==> src/rtl/fp_sqrt_arb_pkg.sv <==
// Shared types and constants for the fp_sqrt_arbiter slice.
// Holds the arbiter FSM encoding and the nominal sqrt engine latency.
package fp_sqrt_arb_pkg;

  typedef enum logic [1:0] {
    ST_IDLE  = 2'd0,
    ST_START = 2'd1,
    ST_WAIT  = 2'd2,
    ST_HOLD  = 2'd3
  } arb_state_e;

  localparam int          FP_SQRT_LATENCY = 30;
  localparam logic [31:0] FP_QNAN         = 32'h7FC00000;
  localparam logic [31:0] FP_PINF         = 32'h7F800000;

endpackage

==> src/rtl/fp_sqrt_rr_pick.sv <==
// Combinational round-robin picker: first requesting index at or after ptr, wrapping.
module fp_sqrt_rr_pick
  import fp_sqrt_arb_pkg::*;
#(
  parameter int N_REQ = 4,
  parameter int IDX_W = $clog2(N_REQ)
) (
  input  logic [N_REQ-1:0] req,
  input  logic [IDX_W-1:0] ptr,
  output logic [N_REQ-1:0] gnt,
  output logic [IDX_W-1:0] idx
);

  logic found;

  // Scan from ptr upward so the previous winner has lowest priority.
  always_comb begin
    gnt   = '0;
    idx   = '0;
    found = 1'b0;
    for (int i = 0; i < N_REQ; i++) begin
      if (!found && req[(int'(ptr) + i) % N_REQ]) begin
        found                         = 1'b1;
        gnt[(int'(ptr) + i) % N_REQ]  = 1'b1;
        idx                           = IDX_W'((int'(ptr) + i) % N_REQ);
      end else begin
        found = found;
      end
    end
  end

endmodule

==> src/rtl/iob_fp_sqrt.sv <==
// Multi-cycle IEEE-754 single-precision square root engine.
// Uses a digit-by-digit restoring root with round-to-nearest; done pulses LATENCY cycles after start.
module iob_fp_sqrt
  import fp_sqrt_arb_pkg::*;
#(
  parameter int LATENCY = 30
) (
  input  logic        clk,
  input  logic        rst_i,
  input  logic        start_i,
  input  logic [31:0] op_i,
  output logic [31:0] res_o,
  output logic        done_o,
  output logic        overflow_o,
  output logic        underflow_o,
  output logic        exception_o
);

  logic        op_s;
  logic [7:0]  op_e;
  logic [22:0] op_f;
  logic        spec_c;
  logic [31:0] spec_res_c;
  logic        unf_c;
  logic        exc_c;
  logic [8:0]  exp_sum_c;

  logic        run_q;
  logic [5:0]  cnt_q;
  logic [49:0] rad_q;
  logic [27:0] rem_q;
  logic [24:0] root_q;
  logic [7:0]  exp_q;
  logic        spec_q;
  logic [31:0] spec_res_q;
  logic        unf_q;
  logic        exc_q;
  logic [31:0] res_q;
  logic        done_q;
  logic        unf_out_q;
  logic        exc_out_q;

  logic [27:0] rem_t;
  logic [27:0] trial;
  logic        ge;
  logic [27:0] rem_n;
  logic [24:0] root_n;
  logic [24:0] rnd;
  logic [31:0] final_res;

  assign op_s = op_i[31];
  assign op_e = op_i[30:23];
  assign op_f = op_i[22:0];

  // Classify the operand: NaN, zero/denormal (flushed), negative, infinity or normal.
  always_comb begin
    spec_c     = 1'b1;
    spec_res_c = 32'd0;
    unf_c      = 1'b0;
    exc_c      = 1'b0;
    if (op_e == 8'hFF && op_f != 23'd0) begin
      spec_res_c = FP_QNAN;
      exc_c      = 1'b1;
    end else if (op_e == 8'h00) begin
      spec_res_c = {op_s, 31'd0};
      unf_c      = (op_f != 23'd0);
    end else if (op_s) begin
      spec_res_c = FP_QNAN;
      exc_c      = 1'b1;
    end else if (op_e == 8'hFF) begin
      spec_res_c = FP_PINF;
    end else begin
      spec_c = 1'b0;
    end
  end

  // Odd biased exponent means an even unbiased one: halve directly, otherwise borrow one into the mantissa.
  assign exp_sum_c = {1'b0, op_e} + 9'd127 - {8'd0, ~op_e[0]};

  // One restoring root step: two radicand bits in, one root bit out.
  always_comb begin
    rem_t  = {rem_q[25:0], rad_q[49:48]};
    trial  = {1'b0, root_q, 2'b01};
    ge     = (rem_t >= trial);
    rem_n  = ge ? (rem_t - trial) : rem_t;
    root_n = {root_q[23:0], ge};
  end

  // The 25th root bit is the round bit; an exact halfway case cannot occur for sqrt.
  always_comb begin
    rnd = {1'b0, root_q[24:1]} + {24'd0, root_q[0]};
    if (spec_q) begin
      final_res = spec_res_q;
    end else if (rnd[24]) begin
      final_res = {1'b0, exp_q + 8'd1, 23'd0};
    end else begin
      final_res = {1'b0, exp_q, rnd[22:0]};
    end
  end

  // Operand capture, iteration and result/done registers.
  always_ff @(posedge clk) begin
    if (rst_i) begin
      run_q      <= 1'b0;
      cnt_q      <= 6'd0;
      rad_q      <= 50'd0;
      rem_q      <= 28'd0;
      root_q     <= 25'd0;
      exp_q      <= 8'd0;
      spec_q     <= 1'b0;
      spec_res_q <= 32'd0;
      unf_q      <= 1'b0;
      exc_q      <= 1'b0;
      res_q      <= 32'd0;
      done_q     <= 1'b0;
      unf_out_q  <= 1'b0;
      exc_out_q  <= 1'b0;
    end else begin
      done_q <= 1'b0;
      if (start_i) begin
        run_q      <= 1'b1;
        cnt_q      <= 6'd1;
        rad_q      <= op_e[0] ? {1'b0, 1'b1, op_f, 25'd0} : {1'b1, op_f, 26'd0};
        rem_q      <= 28'd0;
        root_q     <= 25'd0;
        exp_q      <= exp_sum_c[8:1];
        spec_q     <= spec_c;
        spec_res_q <= spec_res_c;
        unf_q      <= unf_c;
        exc_q      <= exc_c;
      end else if (run_q) begin
        cnt_q <= cnt_q + 6'd1;
        if (cnt_q <= 6'd25) begin
          rem_q  <= rem_n;
          root_q <= root_n;
          rad_q  <= {rad_q[47:0], 2'b00};
        end
        if (cnt_q == 6'(LATENCY - 1)) begin
          run_q     <= 1'b0;
          done_q    <= 1'b1;
          res_q     <= final_res;
          unf_out_q <= unf_q;
          exc_out_q <= exc_q;
        end
      end
    end
  end

  assign res_o       = res_q;
  assign done_o      = done_q;
  assign overflow_o  = 1'b0;
  assign underflow_o = unf_out_q;
  assign exception_o = exc_out_q;

endmodule

==> src/rtl/fp_sqrt_arbiter.sv <==
// Shares one iob_fp_sqrt engine among N_REQ requesters with round-robin arbitration.
// Define FP_SQRT_ARB_EXC_EN to add the exc_o {overflow, underflow, exception} result flags.
module fp_sqrt_arbiter
  import fp_sqrt_arb_pkg::*;
#(
  parameter int DATA_W = 32,
  parameter int N_REQ  = 4,
  parameter int IDX_W  = $clog2(N_REQ)
) (
  input  logic                    clk,
  input  logic                    rst_n,
  input  logic [N_REQ-1:0]        req_i,
  input  logic [N_REQ*DATA_W-1:0] op_i,
  output logic [N_REQ-1:0]        ack_o,
  output logic [N_REQ-1:0]        res_valid_o,
  input  logic [N_REQ-1:0]        res_ready_i,
  output logic [DATA_W-1:0]       res_o,
  output logic                    busy_o,
  output logic [IDX_W-1:0]        owner_o
`ifdef FP_SQRT_ARB_EXC_EN
  ,
  output logic [2:0]              exc_o
`endif
);

  arb_state_e        state_q;
  arb_state_e        state_d;
  logic [IDX_W-1:0]  rr_ptr;
  logic [IDX_W-1:0]  ptr_next;
  logic [DATA_W-1:0] op_q;
  logic [IDX_W-1:0]  owner_q;
  logic [DATA_W-1:0] res_q;
  logic [N_REQ-1:0]  pick_gnt;
  logic [IDX_W-1:0]  pick_idx;
  logic              load_op;
  logic              load_res;
  logic              eng_start;
  logic [31:0]       eng_res;
  logic              eng_done;
`ifdef FP_SQRT_ARB_EXC_EN
  logic              eng_ovf;
  logic              eng_unf;
  logic              eng_exc;
  logic [2:0]        exc_q;
`endif

  fp_sqrt_rr_pick #(
    .N_REQ (N_REQ),
    .IDX_W (IDX_W)
  ) u_pick (
    .req (req_i),
    .ptr (rr_ptr),
    .gnt (pick_gnt),
    .idx (pick_idx)
  );

  iob_fp_sqrt #(
    .LATENCY (FP_SQRT_LATENCY)
  ) u_sqrt (
    .clk         (clk),
    .rst_i       (~rst_n),
    .start_i     (eng_start),
    .op_i        (op_q),
    .res_o       (eng_res),
    .done_o      (eng_done),
`ifdef FP_SQRT_ARB_EXC_EN
    .overflow_o  (eng_ovf),
    .underflow_o (eng_unf),
    .exception_o (eng_exc)
`else
    .overflow_o  (),
    .underflow_o (),
    .exception_o ()
`endif
  );

  assign ptr_next = (int'(pick_idx) == N_REQ - 1) ? '0 : pick_idx + IDX_W'(1);

  // Next-state and handshake decode; ack is combinational in the IDLE cycle.
  always_comb begin
    state_d   = state_q;
    ack_o     = '0;
    load_op   = 1'b0;
    load_res  = 1'b0;
    eng_start = 1'b0;
    case (state_q)
      ST_IDLE: begin
        if (|req_i) begin
          ack_o   = pick_gnt;
          load_op = 1'b1;
          state_d = ST_START;
        end else begin
          state_d = ST_IDLE;
        end
      end
      ST_START: begin
        eng_start = 1'b1;
        state_d   = ST_WAIT;
      end
      ST_WAIT: begin
        if (eng_done) begin
          load_res = 1'b1;
          state_d  = ST_HOLD;
        end else begin
          state_d = ST_WAIT;
        end
      end
      ST_HOLD: begin
        if (res_ready_i[owner_q]) begin
          state_d = ST_IDLE;
        end else begin
          state_d = ST_HOLD;
        end
      end
      default: begin
        state_d = ST_IDLE;
      end
    endcase
  end

  // State, operand, owner, round-robin pointer and result registers.
  always_ff @(posedge clk) begin
    if (!rst_n) begin
      state_q <= ST_IDLE;
      rr_ptr  <= '0;
      op_q    <= '0;
      owner_q <= '0;
      res_q   <= '0;
`ifdef FP_SQRT_ARB_EXC_EN
      exc_q   <= 3'd0;
`endif
    end else begin
      state_q <= state_d;
      if (load_op) begin
        op_q    <= op_i[int'(pick_idx)*DATA_W +: DATA_W];
        owner_q <= pick_idx;
        rr_ptr  <= ptr_next;
      end
      if (load_res) begin
        res_q <= eng_res;
`ifdef FP_SQRT_ARB_EXC_EN
        exc_q <= {eng_ovf, eng_unf, eng_exc};
`endif
      end
    end
  end

  // Valid is decoded from registered state and owner only.
  always_comb begin
    res_valid_o = '0;
    if (state_q == ST_HOLD) begin
      res_valid_o[owner_q] = 1'b1;
    end else begin
      res_valid_o = '0;
    end
  end

  assign res_o   = res_q;
  assign busy_o  = (state_q != ST_IDLE);
  assign owner_o = owner_q;
`ifdef FP_SQRT_ARB_EXC_EN
  assign exc_o   = exc_q;
`endif

endmodule

==> config.mk <==
export PLATFORM = ihp-sg13g2
export DESIGN_NAME = fp_sqrt_arbiter
export DESIGN_NICKNAME = d
export VERILOG_FILES = /design/src/rtl/fp_sqrt_arb_pkg.sv /design/src/rtl/fp_sqrt_rr_pick.sv /design/src/rtl/iob_fp_sqrt.sv /design/src/rtl/fp_sqrt_arbiter.sv
export SDC_FILE = /design/constraint.sdc
export NUM_CORES = 1
export LEC_CHECK = 0
export BUFFER_PORTS_ARGS = -buffer_cell sg13g2_buf_2
export CORE_MARGIN = 20
export CORE_UTILIZATION = 43
export CTS_BUF_LIST = sg13g2_buf_8
export DETAILED_ROUTE_END_ITERATION = 10
export PLACE_DENSITY = 0.74
export SLEW_MARGIN = 40
export SYNTH_ARGS = -nofsm -noshare
export SYNTH_HDL_FRONTEND = slang
export SYNTH_HIERARCHICAL = 1
export SYNTH_SLANG_ARGS = --single-unit
==> constraint.sdc <==
create_clock -name clk -period 2.4 [get_ports clk]
set_input_delay 0.6 -clock clk [delete_from_list [all_inputs] [get_ports clk]]
set_output_delay 0.6 -clock clk [all_outputs]
set_load 0.005 [all_outputs]
==> metrics list, run 1 <==
* Status: finished, violations left
- The final reports fail on max-fanout violations.
- The worst-case IR drop observed on VDD is 0.0111 V.
* Fraction of the cycle the final worst path needs: 0.947
* Hold Crit Class: reg2reg
- The slowest stage of the critical path belongs to the cell a221oi_1.
- The most numerous cell type found on the critical path is a221oi_1.
* Maximum number of pins on one net before global-route repair: 17
* Synth Warn #: 5
- Floorplan die area: 72,500 µm²
* Final hold vios: 0
- 0 antenna diodes ended up in the layout.
* R2r setup slk: 0.13 ns
* Number of max-fanout violations in the final report: 1
- From synthesis to final layout, the design area changed by 18.4%.
- Clock Power Share: 0.255
- Worst Slack Setup Final: 0.126 ns
* Buffers from clock root to sink, at most: 3
- Ratio of total power to cell area: 358 nW/µm²
* Final setup violating endpoints: 0
* Ports placed on the boundary: 181
- The core region is 51,100 µm².
- For this run, the detailed router's first-pass iteration total came to 5.
* Series of cell instances along the critical path: buf_1, buf_1, nor2b_1, a221oi_1, nand2b_1, a21o_1, a221oi_1, nand3_1, and3_1, a221oi_1, xnor2_1, mux2_1, a21oi_1
* Endpoint class of the critical path: register
- The average instance in the mapped netlist occupies 16.0 µm².
- HPWL after detailed placement: 35.7 mm
- In the final layout, the share of cells above drive strength 1 is 0.140.
* Vias in the first global route: 11,088
- The number of antenna violations at the first check in global routing was 0.
- Sinks on the clock net: 198
- The worst hold path terminates at u_sqrt/res_o[18]$_SDFFE_PP0P_.
- OpenSTA, run right after detailed placement, puts the worst setup slack at 0.0366 ns.
- Remaining DRCs: 0
- The floorplan has 59 rows.
- The kind of cell with the highest combined delay along the critical path is compound AO/OA/AOI/OAI gates.
- Number of cells on the worst reg-to-reg path: 13
- The floorplan step set the die width to 269 µm.
* Remaining global-route overflow: 0
- Switching part of the total power: 0.233
* Area of the mapped netlist: 22,600 µm²
* P_leak: 1.65 µW
- Post-Synthesis Cells: 1,411
- Clock-pin transition on the worst setup and hold timing paths: 0.03 ns
- Net count reported at finish: 1,997
* Initial core utilization: 0.442
- The critical path in this run is classified as reg2reg.
- Global-route wire length before repair: 71.3 mm
- Across the run, the number of max-cap violations was 0.
- Vias after detailed routing: 10,836
- The startpoint identified for the worst register-to-register timing path is u_sqrt/root_q[1]$_SDFFE_PP0P_.
* Hold Buf Count CTS: 0
- Minimum period implied by the final worst setup slack: 2.27 ns
* Worst hold path startpoint: u_sqrt/res_o[18]$_SDFFE_PP0P_
- WL per Instance: 24.0 µm
- Cell internal power was estimated by the tool at 7350 µW.
* DRC marker count from the first detailed-route iteration: 480
- Along the worst path, the maximum fanout reaches 6.
- Count of port buffers added during placement: 180
* Clock buffers created by TritonCTS: 49
* Number of vias per cell after detailed routing: 5.82
- Least-Margin Pin Slew: 0.718 ns
- For this run, the total global-route usage over all layers was measured as 0.0805.
* Root Buffer Master: buf_8
- WHS: 0.284 ns
- Of the total power, combinational logic draws 0.230.
- Data on the critical path arrives at its endpoint at 2.45 ns.
- For this block, the routed nets add up to 44.7 mm of wire.
- The clock tree synthesis step divided the H-tree into 5 levels.
* Share of total power in sequential cells: 0.515
- Number of nets with antenna violations after routing: 0
* Net load switching power: 2240 µW
- Worst Setup Start Kind: register
- Total power after layout: 9590 µW
- Worst Clk Skew: 0.0107 ns
* Endpoint of the worst-slack reg-to-reg timing path: u_sqrt/rem_q[15]$_SDFFE_PP0P_
- Maximum clock frequency: 440 MHz
* Worst stage delay on the critical path: 0.25 ns
* Vert. Die Dim: 269 µm
* Total number of tap cells: 0
- At the end of routability-driven placement, the weighted congestion stood at 0.629.
- Data on the critical path is required at its endpoint by 2.57 ns.
* CTS tree: done
- Buffers plus inverters on the worst setup path: 2
- Pins Over Slew Limit: 0
- Along the worst hold path, the cell count comes to 2.
- Final TNS setup: 0 ns
- Setup repair after global routing could not meet its margin everywhere.
* Clock latency on the worst-skew pair: 0.31 ns
- Relative slew slack: 0.713
[worst max path at each step]
stage                                        startpoint  depth (start not counted)                            end
after floorplan           u_sqrt/root_q[3]$_SDFFE_PP0P_                         16  u_sqrt/res_o[29]$_SDFFE_PP0P_
after global placement    u_sqrt/root_q[2]$_SDFFE_PP0P_                         11  u_sqrt/res_o[29]$_SDFFE_PP0P_
after detailed placement  u_sqrt/root_q[2]$_SDFFE_PP0P_                         11  u_sqrt/res_o[29]$_SDFFE_PP0P_
after CTS                 u_sqrt/root_q[1]$_SDFFE_PP0P_                         14   u_sqrt/rem_q[9]$_SDFFE_PP0P_
after global routing      u_sqrt/root_q[1]$_SDFFE_PP0P_                         15  u_sqrt/rem_q[12]$_SDFFE_PP0P_
final                     u_sqrt/root_q[1]$_SDFFE_PP0P_                         13  u_sqrt/rem_q[15]$_SDFFE_PP0P_
[per-layer routing]
| layer | GRT usage | vias to the layer above | routed length [µm] |
|---|---|---|---|
| Metal5 | 0 | - | 26 |
| Metal4 | 0 | 2 | 1170 |
| Metal3 | 0.129 | 203 | 19900 |
| Metal2 | 0.200 | 4839 | 23600 |
| Metal1 | - | 5792 | - |
[cells in the final DEF (no fill, tap or decap), types with 55 or more instances in the layout]
cell,count
a21oi_1,170
o21ai_1,109
nor2_1,95
nand3_1,64
mux2_1,58
xnor2_1,62
dfrbpq_1,196
nand2_1,150
buf_2,188
buf_8,55
tiehi,198
buf_1,137
[final cells by class]
cell class                 count  area (µm²)
clock buffer                  49        1160
clock inverter                 6        32.7
fill                        2891       24300
inverter                      46         258
multi-input combinational   1032       11300
sequential                   198        9700
tie                          198        1440
timing repair buffer         334        2880
[power by group through the flow]
stage / clock (µW) / combinational, µW / sequential, µW
after floorplan: 0 / 1780 / 4900
after global placement: 0 / 2110 / 4970
after detailed placement: 0 / 2170 / 4980
after CTS: 2480 / 2180 / 4940
after global routing: 2620 / 2430 / 4960
final: 2450 / 2210 / 4940
[metrics by stage]
step / util / std cells / cell area [µm²]
global placement: 0.499 / 1802 / 25500
CTS: 0.523 / 1858 / 26700
floorplan: - / 1607 / 24000
detailed placement: 0.499 / 1802 / 25500
global route: 0.524 / 1863 / 26800
finish: 0.524 / 1863 / 26800
[worst register-to-register path, stage delays in order, from the launching register on]
cell and delay (ns):
dfrbpq_1 0.18, buf_1 0.12, buf_1 0.14, nor2b_1 0.13, a221oi_1 0.08, nand2b_1 0.15
a21o_1 0.20, a221oi_1 0.25, nand3_1 0.13, and3_1 0.17, a221oi_1 0.21, xnor2_1 0.14
mux2_1 0.18, a21oi_1 0.06
[repair_timing]
item                                    4_1_cts  5_1_grt
pin swaps                                     1        8
setup buffers                                 1        5
gates cloned                                  0        0
endpoints found under the setup margin        1       29
resized for setup                             0        6
[registers in the layout, summed over array words and instances, names as in the netlist]
register,cells
u_sqrt/rem_q,26
state_q,2
u_sqrt/rad_q,25
res_o,32
u_sqrt/res_o,32
u_sqrt/run_q,1
u_sqrt/exp_q,8
u_sqrt/spec_res_q,3
op_q,32
u_sqrt/root_q,25
u_sqrt/cnt_q,6
u_sqrt/done_o,1
u_sqrt/spec_q,1
owner_o,2
rr_ptr,2
Power figures use the tool's default switching activity.
==> inputs of run 2 (changes only) <==
--- a/config.mk
+++ b/config.mk
@@ -6,11 +6,13 @@
 export NUM_CORES = 1
 export LEC_CHECK = 0
 export BUFFER_PORTS_ARGS = -buffer_cell sg13g2_buf_2
+export CAP_MARGIN = 5
 export CORE_MARGIN = 20
 export CORE_UTILIZATION = 43
 export CTS_BUF_LIST = sg13g2_buf_8
 export DETAILED_ROUTE_END_ITERATION = 10
 export PLACE_DENSITY = 0.74
+export SETUP_SLACK_MARGIN = 0.2
 export SLEW_MARGIN = 40
 export SYNTH_ARGS = -nofsm -noshare
 export SYNTH_HDL_FRONTEND = slang
==> run 2 against run 1 <==
Compared with the run above: first-iteration DRC count up 16%; flip-flop and latch count unchanged; the flow still finishes with violations (max-fanout violations); cell count up 2.2%; utilization up 0.95 points; total power up 2.3%; clock-buffer cell count unchanged; cell area up 1.8%; global-route usage about the same; worst setup slack better by 0.075 ns; non-clock buffer count up 41; clock power about the same.
==> metrics list, run 2 (same netlist as run 1, synthesis figures left out) <==
- H-tree levels: 5 (unchanged)
- Number of optimization iterations in the first detailed-route pass: 5 (unchanged)
- The slew at the pin closest to its max-slew limit came to 0.649 ns (-0.0693 ns).
- The top cell types in the final layout, fill and taps aside, are tiehi, buf_2, dfrbpq_1, buf_1, a21oi_1.
- TritonCTS built the clock tree.
- Worst ir drop on vdd: 0.0172 V (+54%)
* Number of cells on the worst reg-to-reg path: 13 (unchanged)
- Global-route wire length before repair: 71.0 mm (-0.37%)
- Clock-pin transition on the worst setup and hold timing paths: 0.03 ns (about the same)
* Total wirelength of the detailed-routed design: 45.6 mm (+2.0%)
- The count of port buffers added during placement is 180 (unchanged).
- The final cell area excluding filler cells was 27,200 µm² (+1.8%).
- Number of vias per cell after detailed routing: 5.90 (+1.5%)
- Violated checks: max-fanout violations
* WL per Instance: 23.9 µm (-0.23%)
- Required time reported for the critical path endpoint: 2.59 ns (+0.02 ns)
- The number of antenna violations at the first check in global routing is 0 (unchanged).
- Hold Crit Class: reg2reg
- The static power due to leakage came to 1.63 µW (-1.5%).
- The time the worst path needs with I/O delays and setup is 2.20 ns (-0.0754 ns).
- The die outline height was 269 µm (unchanged).
* Fraction of the cycle the final worst path needs: 0.916 (-0.0314)
- Endpoint class of the critical path: register
- Ratio of total power to cell area: 360 nW/µm² (+0.47%)
- Maxcap violations: 0 (unchanged)
* Core box area: 51,100 µm² (unchanged)
- The placed cell area came to 25,400 µm² (-0.28%).
* Floorplan die area: 72,500 µm² (unchanged)
- The width of the die is 269 µm (unchanged).
* Antenna diode count: 0 (unchanged)
* Number of nets with antenna violations after routing: 0 (unchanged)
* Layout cell share with drive strength beyond 1: 0.156 (+0.0164)
* Number of max-fanout violations in the final report: 1 (unchanged)
- The count of hold-fix buffers inserted at cts was 0 (unchanged).
- Setup repair after global routing could not meet its margin everywhere.
* Total number of tap cells: 0 (unchanged)
* Net count reported at finish: 2,038 (+2.1%)
- The maximum clock path buffer count was 3 (unchanged).
- The worst setup path is of the reg2reg kind.
- The number of standard-cell rows in the floorplan came to 59 (unchanged).
- DRC marker count from the first detailed-route iteration: 559 (+16%)
* Final setup violating endpoints: 0 (unchanged)
- The number of buffers added by the clock tree synthesis step is 49 (unchanged).
- The via count of the first global-routing pass was 11,167 (+0.71%).
* Routability congestion estimate: 0.623 (-1.0%)
- The total count of hold-check failures in the final report was 0 (unchanged).
- The clock net sink count came to 198 (unchanged).
- Clock latency on the worst-skew pair: 0.31 ns (about the same)
* Final TNS setup: 0 ns (unchanged)
- The global routing usage summed across all routing layers was 0.0807 (+0.000184).
- The number of pins exceeding their max-slew limit in the final report was 0 (unchanged).
* Relative slew slack: 0.741 (+0.0276)
* HPWL after detailed placement: 35.3 mm (-1.1%)
- The number of remaining DRC errors is 0 (unchanged).
* Initial core utilization: 0.442 (unchanged)
* Worst Setup Start Kind: register
* Area Overhead vs Synth: 20.6%
- The final clock skew was 0.00710 ns (-0.00360 ns).
- Remaining global-route overflow: 0 (unchanged)
- Hold Path Cell Cnt: 2 (unchanged)
- Vias after detailed routing: 11,243 (+3.8%)
* Root Buffer Master: buf_8
* Maximum clock frequency: 455 MHz (+3.4%)
* Status: finished, violations left
- Commonest non-fill, non-tap cell in the layout: tiehi
* Maximum number of pins on one net before global-route repair: 17 (unchanged)
* Ports placed on the boundary: 181 (unchanged)
* Biggest fanout along the worst timing path: 5 (-1)
* Worst EP arrival: 2.39 ns (-0.06 ns)
==> run 2: cell count changes in the layout (fill, tap and decap cells not counted), sizes merged <==
cell,delta
buf,+41
==> run 2: worst max-delay path: stages, from the launching register on <==
cell	delay (ns)
dfrbpq_2	0.21
and4_1	0.17
and4_2	0.18
nand4_1	0.19
nor4_2	0.23
nand4_1	0.16
buf_2	0.12
nor4_2	0.13
nand4_1	0.15
buf_4	0.12
nor3_2	0.09
xnor2_1	0.11
a21oi_1	0.08
a21o_1	0.13
==> run 2: what timing repair did <==
action | 4_1_cts | 5_1_grt
resized for setup | 5 | 48
setup endpoints to repair | 30 | 35
pin swaps | 5 | 16
setup buffers | 6 | 43
==> run 2: final timing paths <==
path                            slack, ns                     startpoint                             to
worst max-delay path                 0.20  u_sqrt/root_q[1]$_SDFFE_PP0P_  u_sqrt/res_o[29]$_SDFFE_PP0P_
worst min-delay path                 0.28  u_sqrt/res_o[18]$_SDFFE_PP0P_  u_sqrt/res_o[18]$_SDFFE_PP0P_
worst max register to register       0.20  u_sqrt/root_q[1]$_SDFFE_PP0P_  u_sqrt/res_o[29]$_SDFFE_PP0P_
worst min register to register       0.28  u_sqrt/res_o[18]$_SDFFE_PP0P_  u_sqrt/res_o[18]$_SDFFE_PP0P_
==> run 2: where the power goes <==
part	internal, µW	switching (µW)
registers	4780	158
clock network	1500	925
logic	1240	1200
total	7520	2290
==> run 2: cell type report <==
class / instances / area, µm²
repair buffers: 375 / 3270
flip-flops and latches: 198 / 9730
multi-input cells: 1032 / 11400
fillers: 2875 / 23800
inverters: 46 / 261
clock buffers: 49 / 1160
clock inverters: 6 / 32.7
tie cells: 198 / 1440
==> run 2: layer usage <==
layer / up-vias / track usage / wire length [µm]
Metal1: 5871 / - / -
Metal2: 5052 / 0.199 / 23500
Metal3: 318 / 0.130 / 20200
Metal4: 2 / 0.000891 / 1860
Metal5: - / 0 / 3
==> run 2: stage by stage <==
stage                     worst slack, ns  total power, µW  cells   util  hold WS, ns
after floorplan                     0.216             6680   1607      -        0.262
after global placement             0.0997             7070   1800  0.498        0.275
after detailed placement           0.0415             7130   1800  0.498        0.277
after CTS                           0.210             9590   1861  0.523        0.285
after global routing               0.0310            10200   1904  0.533        0.307
final                               0.202             9810   1904  0.533        0.279
